File: src/rtl/multi_issue_instr_queue.sv
// Multi-lane instruction queue: up to FETCH_WIDTH pushes and ISSUE_WIDTH show-ahead pops per cycle.
// Optional statistics outputs (stall_cycles, high_water) are enabled by defining QUEUE_STATS_EN.
module multi_issue_instr_queue #(
  parameter int DEPTH       = 16,
  parameter int FETCH_WIDTH = 2,
  parameter int ISSUE_WIDTH = 2,
  parameter int ENTRY_W     = 64
) (
  input  logic                                 clk,
  input  logic                                 rst_n,
  input  logic                                 flush,
  input  logic                                 push_valid,
  input  logic [$clog2(FETCH_WIDTH+1)-1:0]     push_count,
  input  logic [FETCH_WIDTH*ENTRY_W-1:0]       push_data,
  output logic                                 push_ready,
  input  logic [$clog2(ISSUE_WIDTH+1)-1:0]     pop_count,
  output logic [ISSUE_WIDTH*ENTRY_W-1:0]       issue_data,
  output logic [ISSUE_WIDTH-1:0]               issue_valid,
  output logic [$clog2(DEPTH+1)-1:0]           count,
  output logic                                 empty,
`ifdef QUEUE_STATS_EN
  output logic [31:0]                          stall_cycles,
  output logic [$clog2(DEPTH+1)-1:0]           high_water,
`endif
  output logic                                 full
);
  localparam int AW = $clog2(DEPTH);
  localparam int CW = $clog2(DEPTH+1);
  localparam int PW = $clog2(FETCH_WIDTH+1);

  logic [AW-1:0]      rd_ptr_reg;
  logic [AW-1:0]      wr_ptr_reg;
  logic [CW-1:0]      count_reg;
  logic [CW-1:0]      count_next;
  logic [CW-1:0]      pushed;
  logic [CW-1:0]      pop_ext;
  logic [CW-1:0]      eff_pop;
  logic               push_fire;
  logic [AW-1:0]      wr_addr [FETCH_WIDTH];
  logic [ENTRY_W-1:0] mem [DEPTH];

  // Readiness looks only at registered occupancy so it never depends on the consumer.
  assign push_ready = count_reg <= CW'(DEPTH - FETCH_WIDTH);
  assign push_fire  = push_valid && push_ready && !flush;
  assign pop_ext    = CW'(pop_count);

  always_comb begin
    pushed = '0;
    if (push_fire)
      pushed = (push_count > PW'(FETCH_WIDTH)) ? CW'(FETCH_WIDTH) : CW'(push_count);
    eff_pop    = (pop_ext > count_reg) ? count_reg : pop_ext;
    count_next = flush ? '0 : (count_reg + pushed - eff_pop);
  end

  always_ff @(posedge clk or negedge rst_n) begin
    if (!rst_n) begin
      rd_ptr_reg <= '0;
      wr_ptr_reg <= '0;
      count_reg  <= '0;
    end else if (flush) begin
      rd_ptr_reg <= '0;
      wr_ptr_reg <= '0;
      count_reg  <= '0;
    end else begin
      rd_ptr_reg <= rd_ptr_reg + AW'(eff_pop);
      wr_ptr_reg <= wr_ptr_reg + AW'(pushed);
      count_reg  <= count_next;
    end
  end

  generate
    for (genvar gi = 0; gi < FETCH_WIDTH; gi++) begin : g_wr_addr
      assign wr_addr[gi] = wr_ptr_reg + AW'(gi);
    end
  endgenerate

  // Storage carries no reset; validity is tracked entirely by count_reg.
  always_ff @(posedge clk) begin
    for (int i = 0; i < FETCH_WIDTH; i++) begin
      if (CW'(i) < pushed)
        mem[wr_addr[i]] <= push_data[i*ENTRY_W +: ENTRY_W];
    end
  end

  generate
    for (genvar gi = 0; gi < ISSUE_WIDTH; gi++) begin : g_issue
      assign issue_data[gi*ENTRY_W +: ENTRY_W] = mem[rd_ptr_reg + AW'(gi)];
      assign issue_valid[gi]                   = count_reg > CW'(gi);
    end
  endgenerate

  assign count = count_reg;
  assign empty = (count_reg == '0);
  assign full  = (count_reg == CW'(DEPTH));

`ifdef QUEUE_STATS_EN
  logic [31:0]   stall_reg;
  logic [CW-1:0] high_water_reg;

  // Statistics survive flush; only the hard reset clears them.
  always_ff @(posedge clk or negedge rst_n) begin
    if (!rst_n) begin
      stall_reg      <= '0;
      high_water_reg <= '0;
    end else begin
      if (push_valid && !push_ready && !flush && (stall_reg != 32'hFFFF_FFFF))
        stall_reg <= stall_reg + 32'd1;
      if (count_next > high_water_reg)
        high_water_reg <= count_next;
    end
  end

  assign stall_cycles = stall_reg;
  assign high_water   = high_water_reg;
`endif

endmodule

File: config.mk
export PLATFORM = asap7
export DESIGN_NAME = multi_issue_instr_queue
export DESIGN_NICKNAME = d
export VERILOG_FILES = /design/src/rtl/multi_issue_instr_queue.sv
export SDC_FILE = /design/constraint.sdc
export NUM_CORES = 2
export LEC_CHECK = 0
export BUFFER_PORTS_ARGS = -buffer_cell BUFx2_ASAP7_75t_R
export CORE_MARGIN = 1.5
export CORE_UTILIZATION = 57
export CORNER = BC
export DETAILED_ROUTE_END_ITERATION = 10
export PLACE_DENSITY = 0.79
export SLEW_MARGIN = 20
export SYNTH_ARGS = -nofsm -noshare
export SYNTH_HDL_FRONTEND = slang
export SYNTH_SLANG_ARGS = --single-unit
export TNS_END_PERCENT = 1
File: constraint.sdc
# times in ps, capacitances in fF
create_clock -name clk -period 338 [get_ports clk]
set_input_delay 50.7 -clock clk [delete_from_list [all_inputs] [get_ports clk]]
set_output_delay 50.7 -clock clk [all_outputs]
set_load 10 [all_outputs]
File: asap7_excerpts/config.mk
# Excerpt of asap7/config.mk
# The design's config.mk overrides what is set with ?=.
export DONT_USE_CELLS          = *x1p*_ASAP7* *xp*_ASAP7*
export DONT_USE_CELLS          += SDF* ICG*
export MIN_ROUTING_LAYER       ?= M2
export MIN_CLK_ROUTING_LAYER   ?= M4
export MAX_ROUTING_LAYER       ?= M7
File: asap7_excerpts/tech.lef
# Excerpt of asap7/lef/asap7_tech_1x_201209.lef
LAYER M1
  TYPE ROUTING ;
  DIRECTION VERTICAL ;
  PITCH 0.036 ;
  WIDTH 0.018 ;
END M1
LAYER M2
  TYPE ROUTING ;
  DIRECTION HORIZONTAL ;
  WIDTH 0.018 ;
  PITCH 0.045 0.036 ;
END M2
LAYER M3
  TYPE ROUTING ;
  DIRECTION VERTICAL ;
  PITCH 0.036 ;
  WIDTH 0.018 ;
END M3
LAYER M4
  TYPE ROUTING ;
  DIRECTION HORIZONTAL ;
  PITCH 0.048 ;
  WIDTH 0.024 ;
END M4
LAYER M5
  TYPE ROUTING ;
  DIRECTION VERTICAL ;
  PITCH 0.048 ;
  WIDTH 0.024 ;
END M5
LAYER M6
  TYPE ROUTING ;
  DIRECTION HORIZONTAL ;
  PITCH 0.064 ;
  WIDTH 0.032 ;
END M6
LAYER M7
  TYPE ROUTING ;
  DIRECTION VERTICAL ;
  PITCH 0.064 ;
  WIDTH 0.032 ;
  TYPE ROUTING ;
  DIRECTION VERTICAL ;
END M7
# Excerpt of asap7/lef/asap7sc7p5t_28_R_1x_220121a.lef
SITE asap7sc7p5t
  CLASS CORE ;
  SIZE 0.054 BY 0.270 ;
END asap7sc7p5t
File: asap7_excerpts/setRC.tcl
# Excerpt of asap7/setRC.tcl
# Resistance in kohm and capacitance in fF, per um of wire. Final timing uses extracted values instead.
set_layer_rc -layer M2 -resistance 4.62311E-02 -capacitance 1.84542E-01
set_layer_rc -layer M3 -resistance 3.63251E-02 -capacitance 1.53955E-01
set_layer_rc -layer M4 -resistance 2.03083E-02 -capacitance 1.89434E-01
set_layer_rc -layer M5 -resistance 1.93005E-02 -capacitance 1.71593E-01
set_layer_rc -layer M6 -resistance 1.18619E-02 -capacitance 1.76146E-01
set_layer_rc -layer M7 -resistance 1.25311E-02 -capacitance 1.47030E-01
set_wire_rc -signal -resistance 3.23151E-02 -capacitance 1.73323E-01
set_wire_rc -clock -resistance 5.13971E-02 -capacitance 1.44549E-01
File: asap7_excerpts/cells.lib
/* An excerpt, not the whole library; the values are those that the flow read. It holds, for a
   selection of cell families, the type with the most total area after synthesis. It also covers
   part of the worst setup path after layout. Delay tables are given for some arcs of that path.
   Where several tables fit an arc's edges, the slowest sets its delay; tables that set no delay on
   this path are left out. The other tables are samples, cut to their first index points. All files
   have the units and conditions of the first. Other cells, attributes and tables are omitted. */
/* asap7/lib/NLDM/asap7sc7p5t_AO_RVT_FF_nldm_211120.lib.gz */
library (asap7sc7p5t_AO_RVT_FF_nldm_211120) {
  delay_model : table_lookup;
  capacitive_load_unit (1,ff);
  leakage_power_unit : "1pW";
  time_unit : "1ps";
  voltage_unit : "1V";
  input_threshold_pct_fall : 50;
  input_threshold_pct_rise : 50;
  nom_temperature : 0;
  nom_voltage : 0.77;
  output_threshold_pct_fall : 50;
  output_threshold_pct_rise : 50;
  slew_lower_threshold_pct_fall : 10;
  slew_lower_threshold_pct_rise : 10;
  slew_upper_threshold_pct_fall : 90;
  slew_upper_threshold_pct_rise : 90;
  operating_conditions (PVT_0P77V_0C) {
    process : 1;
    temperature : 0;
    voltage : 0.77;
  }
  lu_table_template (delay_template_7x7_x1) {
    variable_1 : input_net_transition;
    variable_2 : total_output_net_capacitance;
  }
  power_lut_template (power_template_7x7_x1) {
    variable_1 : input_transition_time;
    variable_2 : total_output_net_capacitance;
  }
  cell (AO21x1_ASAP7_75t_R) {
    area : 0.08748;
    leakage_power () {
      value : 82.0151;
    }
    pin (Y) {
      direction : output;
      function : "(A1 * A2) + (B)";
      timing () {
        related_pin : "B";
        timing_sense : positive_unate;
        timing_type : combinational;
        when : "(!A1 * A2)";
        cell_fall (delay_template_7x7_x1) {
          index_1 ("5, 10, 20, 40, 80, 160, 320");
          index_2 ("0.72, 1.44, 2.88, 5.76, 11.52, 23.04, 46.08");
          values ( \
            "14.9859, 17.1689, 20.9613, 27.8794, 41.2786, 67.9014, 121.083", \
            "16.1007, 18.2854, 22.0666, 28.9953, 42.4014, 69.0261, 122.209", \
            "18.1893, 20.3957, 24.1997, 31.1317, 44.5267, 71.1549, 124.335", \
            "21.4145, 23.7052, 27.5874, 34.5734, 48.0512, 74.688, 127.859", \
            "26.231, 28.6314, 32.6428, 39.769, 53.2913, 80.0352, 133.199", \
            "33.7709, 36.3984, 40.5847, 47.8101, 61.3779, 88.0961, 141.433", \
            "45.2899, 48.1824, 52.787, 60.49, 74.245, 101.124, 154.347" \
          );
        }
      }
      internal_power () {
        related_pin : "B";
        when : "(!A1 * !A2)";
        rise_power (power_template_7x7_x1) {
          index_1 ("5, 10");
          index_2 ("0.72, 1.44, 2.88");
          values ( \
            "0.124563, 0.130423, 0.135505", \
            "0.118582, 0.123404, 0.128664" \
          );
        }
      }
    }
    pin (A1) {
      direction : input;
      capacitance : 0.620008;
      rise_capacitance : 0.620008;
      fall_capacitance : 0.611597;
    }
    pin (A2) {
      direction : input;
      capacitance : 0.634173;
      rise_capacitance : 0.634173;
      fall_capacitance : 0.634001;
    }
    pin (B) {
      direction : input;
      capacitance : 0.634463;
      rise_capacitance : 0.626818;
      fall_capacitance : 0.634463;
    }
  }
}
/* asap7/lib/NLDM/asap7sc7p5t_INVBUF_RVT_FF_nldm_220122.lib.gz */
library (asap7sc7p5t_INVBUF_RVT_FF_nldm_211120) {
  lu_table_template (delay_template_7x7_x1) {
    variable_1 : input_net_transition;
    variable_2 : total_output_net_capacitance;
  }
  cell (BUFx2_ASAP7_75t_R) {
    area : 0.0729;
    leakage_power () {
      value : 86.9786;
    }
    pin (Y) {
      direction : output;
      function : "A";
    }
    pin (A) {
      direction : input;
      capacitance : 0.577042;
      rise_capacitance : 0.577042;
      fall_capacitance : 0.576706;
    }
  }
  cell (BUFx3_ASAP7_75t_R) {
    area : 0.08748;
    pin (Y) {
      direction : output;
      function : "A";
      timing () {
        related_pin : "A";
        timing_sense : positive_unate;
        timing_type : combinational;
        cell_rise (delay_template_7x7_x1) {
          index_1 ("5, 10, 20, 40, 80, 160, 320");
          index_2 ("1.44, 2.88, 5.76, 11.52, 23.04, 46.08, 92.16");
          values ( \
            "11.5991, 13.2707, 16.1685, 21.4832, 31.7658, 52.1587, 92.8633", \
            "13.1278, 14.7776, 17.6644, 22.9715, 33.2555, 53.6453, 94.3518", \
            "15.8255, 17.495, 20.3944, 25.6585, 35.9459, 56.3511, 97.0527", \
            "19.397, 21.1285, 24.0605, 29.4169, 39.6587, 60.0748, 100.767", \
            "24.01, 25.8579, 28.8689, 34.2457, 44.549, 64.9698, 105.804", \
            "29.7434, 31.8028, 35.0564, 40.4207, 50.6544, 71.1613, 111.883", \
            "36.184, 38.5544, 42.1955, 48.0169, 58.3653, 78.6883, 119.356" \
          );
        }
      }
    }
    pin (A) {
      direction : input;
      capacitance : 0.693513;
      rise_capacitance : 0.693366;
      fall_capacitance : 0.693513;
    }
  }
}
/* asap7/lib/NLDM/asap7sc7p5t_OA_RVT_FF_nldm_211120.lib.gz */
library (asap7sc7p5t_OA_RVT_FF_nldm_211120) {
  cell (OA21x2_ASAP7_75t_R) {
    area : 0.10206;
    leakage_power () {
      value : 118.393;
    }
    pin (Y) {
      direction : output;
      function : "(A1 * B) + (A2 * B)";
    }
    pin (A1) {
      direction : input;
      capacitance : 0.618357;
      rise_capacitance : 0.61012;
      fall_capacitance : 0.618357;
    }
    pin (A2) {
      direction : input;
      capacitance : 0.64849;
      rise_capacitance : 0.64849;
      fall_capacitance : 0.648421;
    }
    pin (B) {
      direction : input;
      capacitance : 0.636321;
      rise_capacitance : 0.636321;
      fall_capacitance : 0.629252;
    }
  }
}
/* asap7/lib/NLDM/asap7sc7p5t_SIMPLE_RVT_FF_nldm_211120.lib.gz */
library (asap7sc7p5t_SIMPLE_RVT_FF_nldm_250407) {
  cell (NAND2x1_ASAP7_75t_R) {
    area : 0.08748;
    cell_leakage_power : 73.0228;
    leakage_power () {
      value : 73.0228;
    }
    pin (Y) {
      direction : output;
      function : "(!A) + (!B)";
    }
    pin (A) {
      direction : input;
      capacitance : 1.07898;
      rise_capacitance : 1.07898;
      fall_capacitance : 1.04531;
    }
    pin (B) {
      direction : input;
      capacitance : 1.08055;
      rise_capacitance : 1.07894;
      fall_capacitance : 1.08055;
    }
  }
}
/* asap7/lib/NLDM/asap7sc7p5t_SEQ_RVT_FF_nldm_220123.lib */
library (asap7sc7p5t_SEQ_RVT_FF_nldm_220123) {
  power_lut_template (passive_power_template_7x1) {
    variable_1 : input_transition_time;
  }
  cell (DFFHQNx1_ASAP7_75t_R) {
    area : 0.2916;
    leakage_power () {
      value : 150.698;
    }
    pin (QN) {
      direction : output;
      function : "IQN";
    }
    pin (CLK) {
      direction : input;
      capacitance : 0.52201;
      rise_capacitance : 0.517449;
      fall_capacitance : 0.52201;
      internal_power () {
        when : "(!D * !QN)";
        fall_power (passive_power_template_7x1) {
          index_1 ("5, 10");
          values ( \
            "0.729938, 0.724046" \
          );
        }
      }
    }
    pin (D) {
      direction : input;
      capacitance : 0.62135;
      rise_capacitance : 0.62135;
      fall_capacitance : 0.619256;
    }
    ff (IQN,IQNN) {
      clocked_on : "CLK";
      next_state : "!D";
    }
  }
}
Use of the excerpt's cells after synthesis
- cells by type (cell type ; number ; total area (um2)):
    DFFHQNx1 ; 1024 ; 298.598
    AO21x1 ; 1471 ; 128.683
    OA21x2 ; 1199 ; 122.370
    NAND2x1 ; 1232 ; 107.775
    BUFx2 ; 957 ; 69.765
    BUFx3 ; 99 ; 8.661
    types not in the excerpt (38) ; 3344 ; 316.196
    all cells ; 9326 ; 1052.049

Worst setup path after layout, arc by arc
With extracted wires. A load is pins plus wire; the timer also models wire resistance, so a delay can differ from the table's value at that load.
- kind: register to output
- clock arrival at the launching flip-flop: 79.5 ps
- arc by arc (cell type ; arc ; edges ; wire delay to the input (ps) ; slew at the input (ps) ; load (fF) ; arc delay (ps) ; output arrival (ps)):
    DFFASRHQNx1 ; CLK->QN ; rise->rise ; 0.0 ; 14.5 ; 2.19 ; 46.2 ; 125.7
    BUFx3 ; A->Y ; rise->rise ; 0.1 ; 23.4 ; 1.51 ; 16.5 ; 142.3
    BUFx6f ; A->Y ; rise->rise ; 0.2 ; 6.9 ; 11.65 ; 15.8 ; 158.2
    INVx8 ; A->Y ; rise->fall ; 1.6 ; 16.6 ; 26.00 ; 9.8 ; 169.6
    BUFx12f ; A->Y ; fall->fall ; 12.1 ; 43.1 ; 35.07 ; 22.9 ; 204.6
    OA211x2 ; C->Y ; fall->fall ; 33.6 ; 105.9 ; 0.73 ; 55.2 ; 293.4
    OR3x1 ; B->Y ; fall->fall ; 0.1 ; 12.1 ; 0.50 ; 19.9 ; 313.4
    OA211x2 ; B->Y ; fall->fall ; 0.0 ; 7.3 ; 0.70 ; 24.8 ; 338.3
    AO21x1 ; B->Y ; fall->fall ; 0.1 ; 11.5 ; 1.82 ; 19.5 ; 357.8
    BUFx6f ; A->Y ; fall->fall ; 0.3 ; 14.3 ; 10.25 ; 17.8 ; 375.8
- arrival: 377.1 ps
- data required time: 287.3 ps
- path slack: -89.8 ps

==> flow_summary.yaml <==
status:
  outcome: "finished, violations left"
  violations: "setup timing"
synth:
  yosys_warnings: 1
  synth_top_flop_cell: "DFFHQNx1"
  synthAdderAreaFrac_pct: 0.0776
  synth_cell_types: 44
  synthCells: 9326
  syn-mean-instance-area_um2: 0.113
  yosys-top-cells-area: "DFFHQNx1, AO21x1, OA21x2"
  synth_compound_area_share_pct: 38.4
  synth_xor_area_share_pct: 0.137
  ys_ff_latch: 1037
  synth-simple-area-share_pct: 21.7
  async_flop_share_pct: 1.25
  synth_comb_area_leader: "compound AO/OA/AOI/OAI gates"
  synth_area_leader_cell: "DFFHQNx1"
  synth_seq_area_share_pct: 28.9
  synth.cell_area_um2: 1050
  synth_top_cell_area_share_pct: 28.4
sta:
  relSlewSlack_pct: 28.4
  skew_ps: 11.3
  setup_viol: 164
  max_slew.worst_pin.slew_ps: 229
  finalWorstSetupSlack_ps: -89.8
  drv_slew: 0
  fin_crit_sh_pct: 127
  rsz0062_at_grt: "true"
  max_freq_ghz: 2.34
  period_needed_ps: 428
  finalHoldViolCount: 0
drt:
  drc: 0
  wire_per_inst_um: 3.78
  wirelength_mm: 36.2
  drtPass1Iterations: 5
  antenna_left: 0
  routed_via_density: 9.99
  vias: 95600
  drt_iter0_markers: 2744
global_route:
  grt_first_pass_wirelength_mm: 50.1
  grt_pass1_vias: 80000
  track_usage_pct: 19.2
  grt_max_degree: 105
  grt_remaining_overflow: 0
hold_path:
  hold_depth: 3
  whs_endpoint: "mem[8][46]"
  hold_path_class: "primary input to flip-flop"
  hold_start: "push_data[110]"
clocking:
  clkTransAtPathRegs_ps: 23
  insertion_delay_ps: 82
  cts_buffers: 56
  ctsRootBufferMaster: "BUFx16f"
  cts.sinks: 1037
  clock_path_buffers: 3
  cts_tree: "built"
  ctsHtreeMaxLevel: 2
critical_path:
  critPathCaptureType: "primary output"
  critPathMaxFanout: 47
  required_ps: 287
  worstSetupPathType: "flip-flop to primary output"
  worst_r2r_path_depth: 7
  r2r-end: "mem[11][22]"
  start_kind: "flip-flop"
  reg2reg_from: "count[2]"
  crit_arrival_ps: 377
  ff2ff_setup_slack_ps: -14
floorplan:
  die_h_um: 46.0
  start_util_pct: 57.4
  dieArea_um2: 2110
  rows: 158
  core_um2: 1830
  ios: 274
  die_w_um: 46.0
layout:
  drive_gt1_share_pct: 35.3
  fillCellCount: 9243
  diodes: 0
  multi_input_area_um2: 638
  largest_reg_flops: 1024
  fin_cells: 9569
  register_area_um2: 304
  finalNetCount: 9270
  syn2layout_area_growth_pct: 5.79
pwr:
  p_per_area_nw_per_um2: 21700
  ir_drop_mv: 19.7
  p_leak_nw: 799
placement:
  dp.final_hpwl_mm: 21.6
  pre_cts_ws_ps: 13.3
  placedCellCount: 9346
  port_buffers: 273
  gp_congestion: 0.630
flow_run:
  cap_violations: 0
-- per-stage QoR --
stage	power (mW)	util [%]	setup TNS (ps)	hold slack, ps	instance area [µm²]
2_1_floorplan	16.3	-	-4.79	33.8	1050
3_3_place_gp	18.4	57.7	0	35.6	1060
3_5_place_dp	18.5	57.7	0	35.7	1060
4_1_cts	23.5	60.4	-7522	0.0585	1110
5_1_grt	24.5	60.8	-8479	8.02	1110
6_report	24.1	60.8	-8085	9.96	1110
-- Yosys cell counts (5+ instances only) --
cell,instances
OR4x1,69
AND3x1,624
BUFx4f,12
OA211x2,796
BUFx6f,16
AOI211x1,29
DFFHQNx1,1024
AO222x2,6
AO22x1,5
OAI22x1,7
BUFx2,957
AO211x2,6
AO21x1,1471
BUFx3,99
OR3x1,227
AND4x1,133
AO32x1,52
INVx1,718
NAND2x2,10
OAI21x1,30
XNOR2x2,7
AO221x1,82
OA21x2,1199
OA222x2,32
NAND3x1,5
NOR2x1,69
OR2x2,53
AND2x2,123
NAND2x1,1232
AOI21x1,194
DFFASRHQNx1,13
-- final cells by class --
cell class,instances,area share [%]
Clock inverter,16,0.207
Tap cell,396,1.04
Sequential cell,1037,27.3
Inverter,718,2.84
Multi-Input combinational cell,6486,57.3
Timing Repair Buffer,818,8.66
Tie cell,13,0.0511
Clock buffer,85,2.61
-- placed cells by master (no fill, tap or decap), types with 116 or more instances in the layout --
| master | instances |
|---|---|
| AO21x1 | 1450 |
| NAND2x1 | 1216 |
| OA21x2 | 1199 |
| DFFHQNx1 | 1024 |
| OA211x2 | 796 |
| INVx1 | 713 |
| AND3x1 | 616 |
| BUFx6f | 272 |
| BUFx2 | 253 |
| OR3x1 | 222 |
| BUFx3 | 209 |
| AOI21x1 | 194 |
| AND4x1 | 130 |
| AND2x2 | 116 |
-- per-layer routing --
| layer | vias up | global-route usage [%] | wire [µm] |
|---|---|---|---|
| M1 | 32200 | - | - |
| M7 | - | 0.107 | 26 |
| M3 | 11900 | 37.4 | 16500 |
| M2 | 49900 | 42.4 | 9840 |
| M4 | 1462 | 8.92 | 8080 |
| M6 | 12 | 0.208 | 126 |
| M5 | 84 | 5.13 | 1670 |
-- critical path, cell delays in order, from the launching register on --
cell and delay, ps:
DFFASRHQNx1 46, BUFx3 16, BUFx6f 16, INVx8 10
BUFx12f 23, OA211x2 55, OR3x1 20, OA211x2 25
AO21x1 19, BUFx6f 18
-- timing repair --
action,CTS,global route
pin swaps,58,64
setup endpoints to repair,128,149
setup buffers,8,11
gates cloned,5,13
resized for setup,330,133
hold buffers,85,0
hold endpoints to repair,150,0
-- worst max path at each step --
stage / from / end / slack [ps] / cells after the start
floorplan: flush / count[3] / -5 / 13
global placement: rd_ptr_reg[2] / issue_data[18] / 10 / 7
detailed placement: rd_ptr_reg[2] / issue_data[18] / 13 / 9
CTS: rd_ptr_reg[1] / issue_data[117] / -68 / 9
global route: rd_ptr_reg[2] / issue_data[25] / -84 / 9
finish: rd_ptr_reg[2] / issue_data[50] / -90 / 9
-- power breakdown --
group          internal [mW]  switching (mW)
clock                   2.60            1.84
combinational           6.55            7.26
sequential              5.40           0.501
-- logic make-up after synthesis --
family          after synthesis
fa+ha+maj                     4
simple gates               2557
buf+inv                    1802
flops                      1037
xor+xnor                      9
other cells                   1
compound gates             3916
No activity file was read; power rests on OpenSTA's default activity.
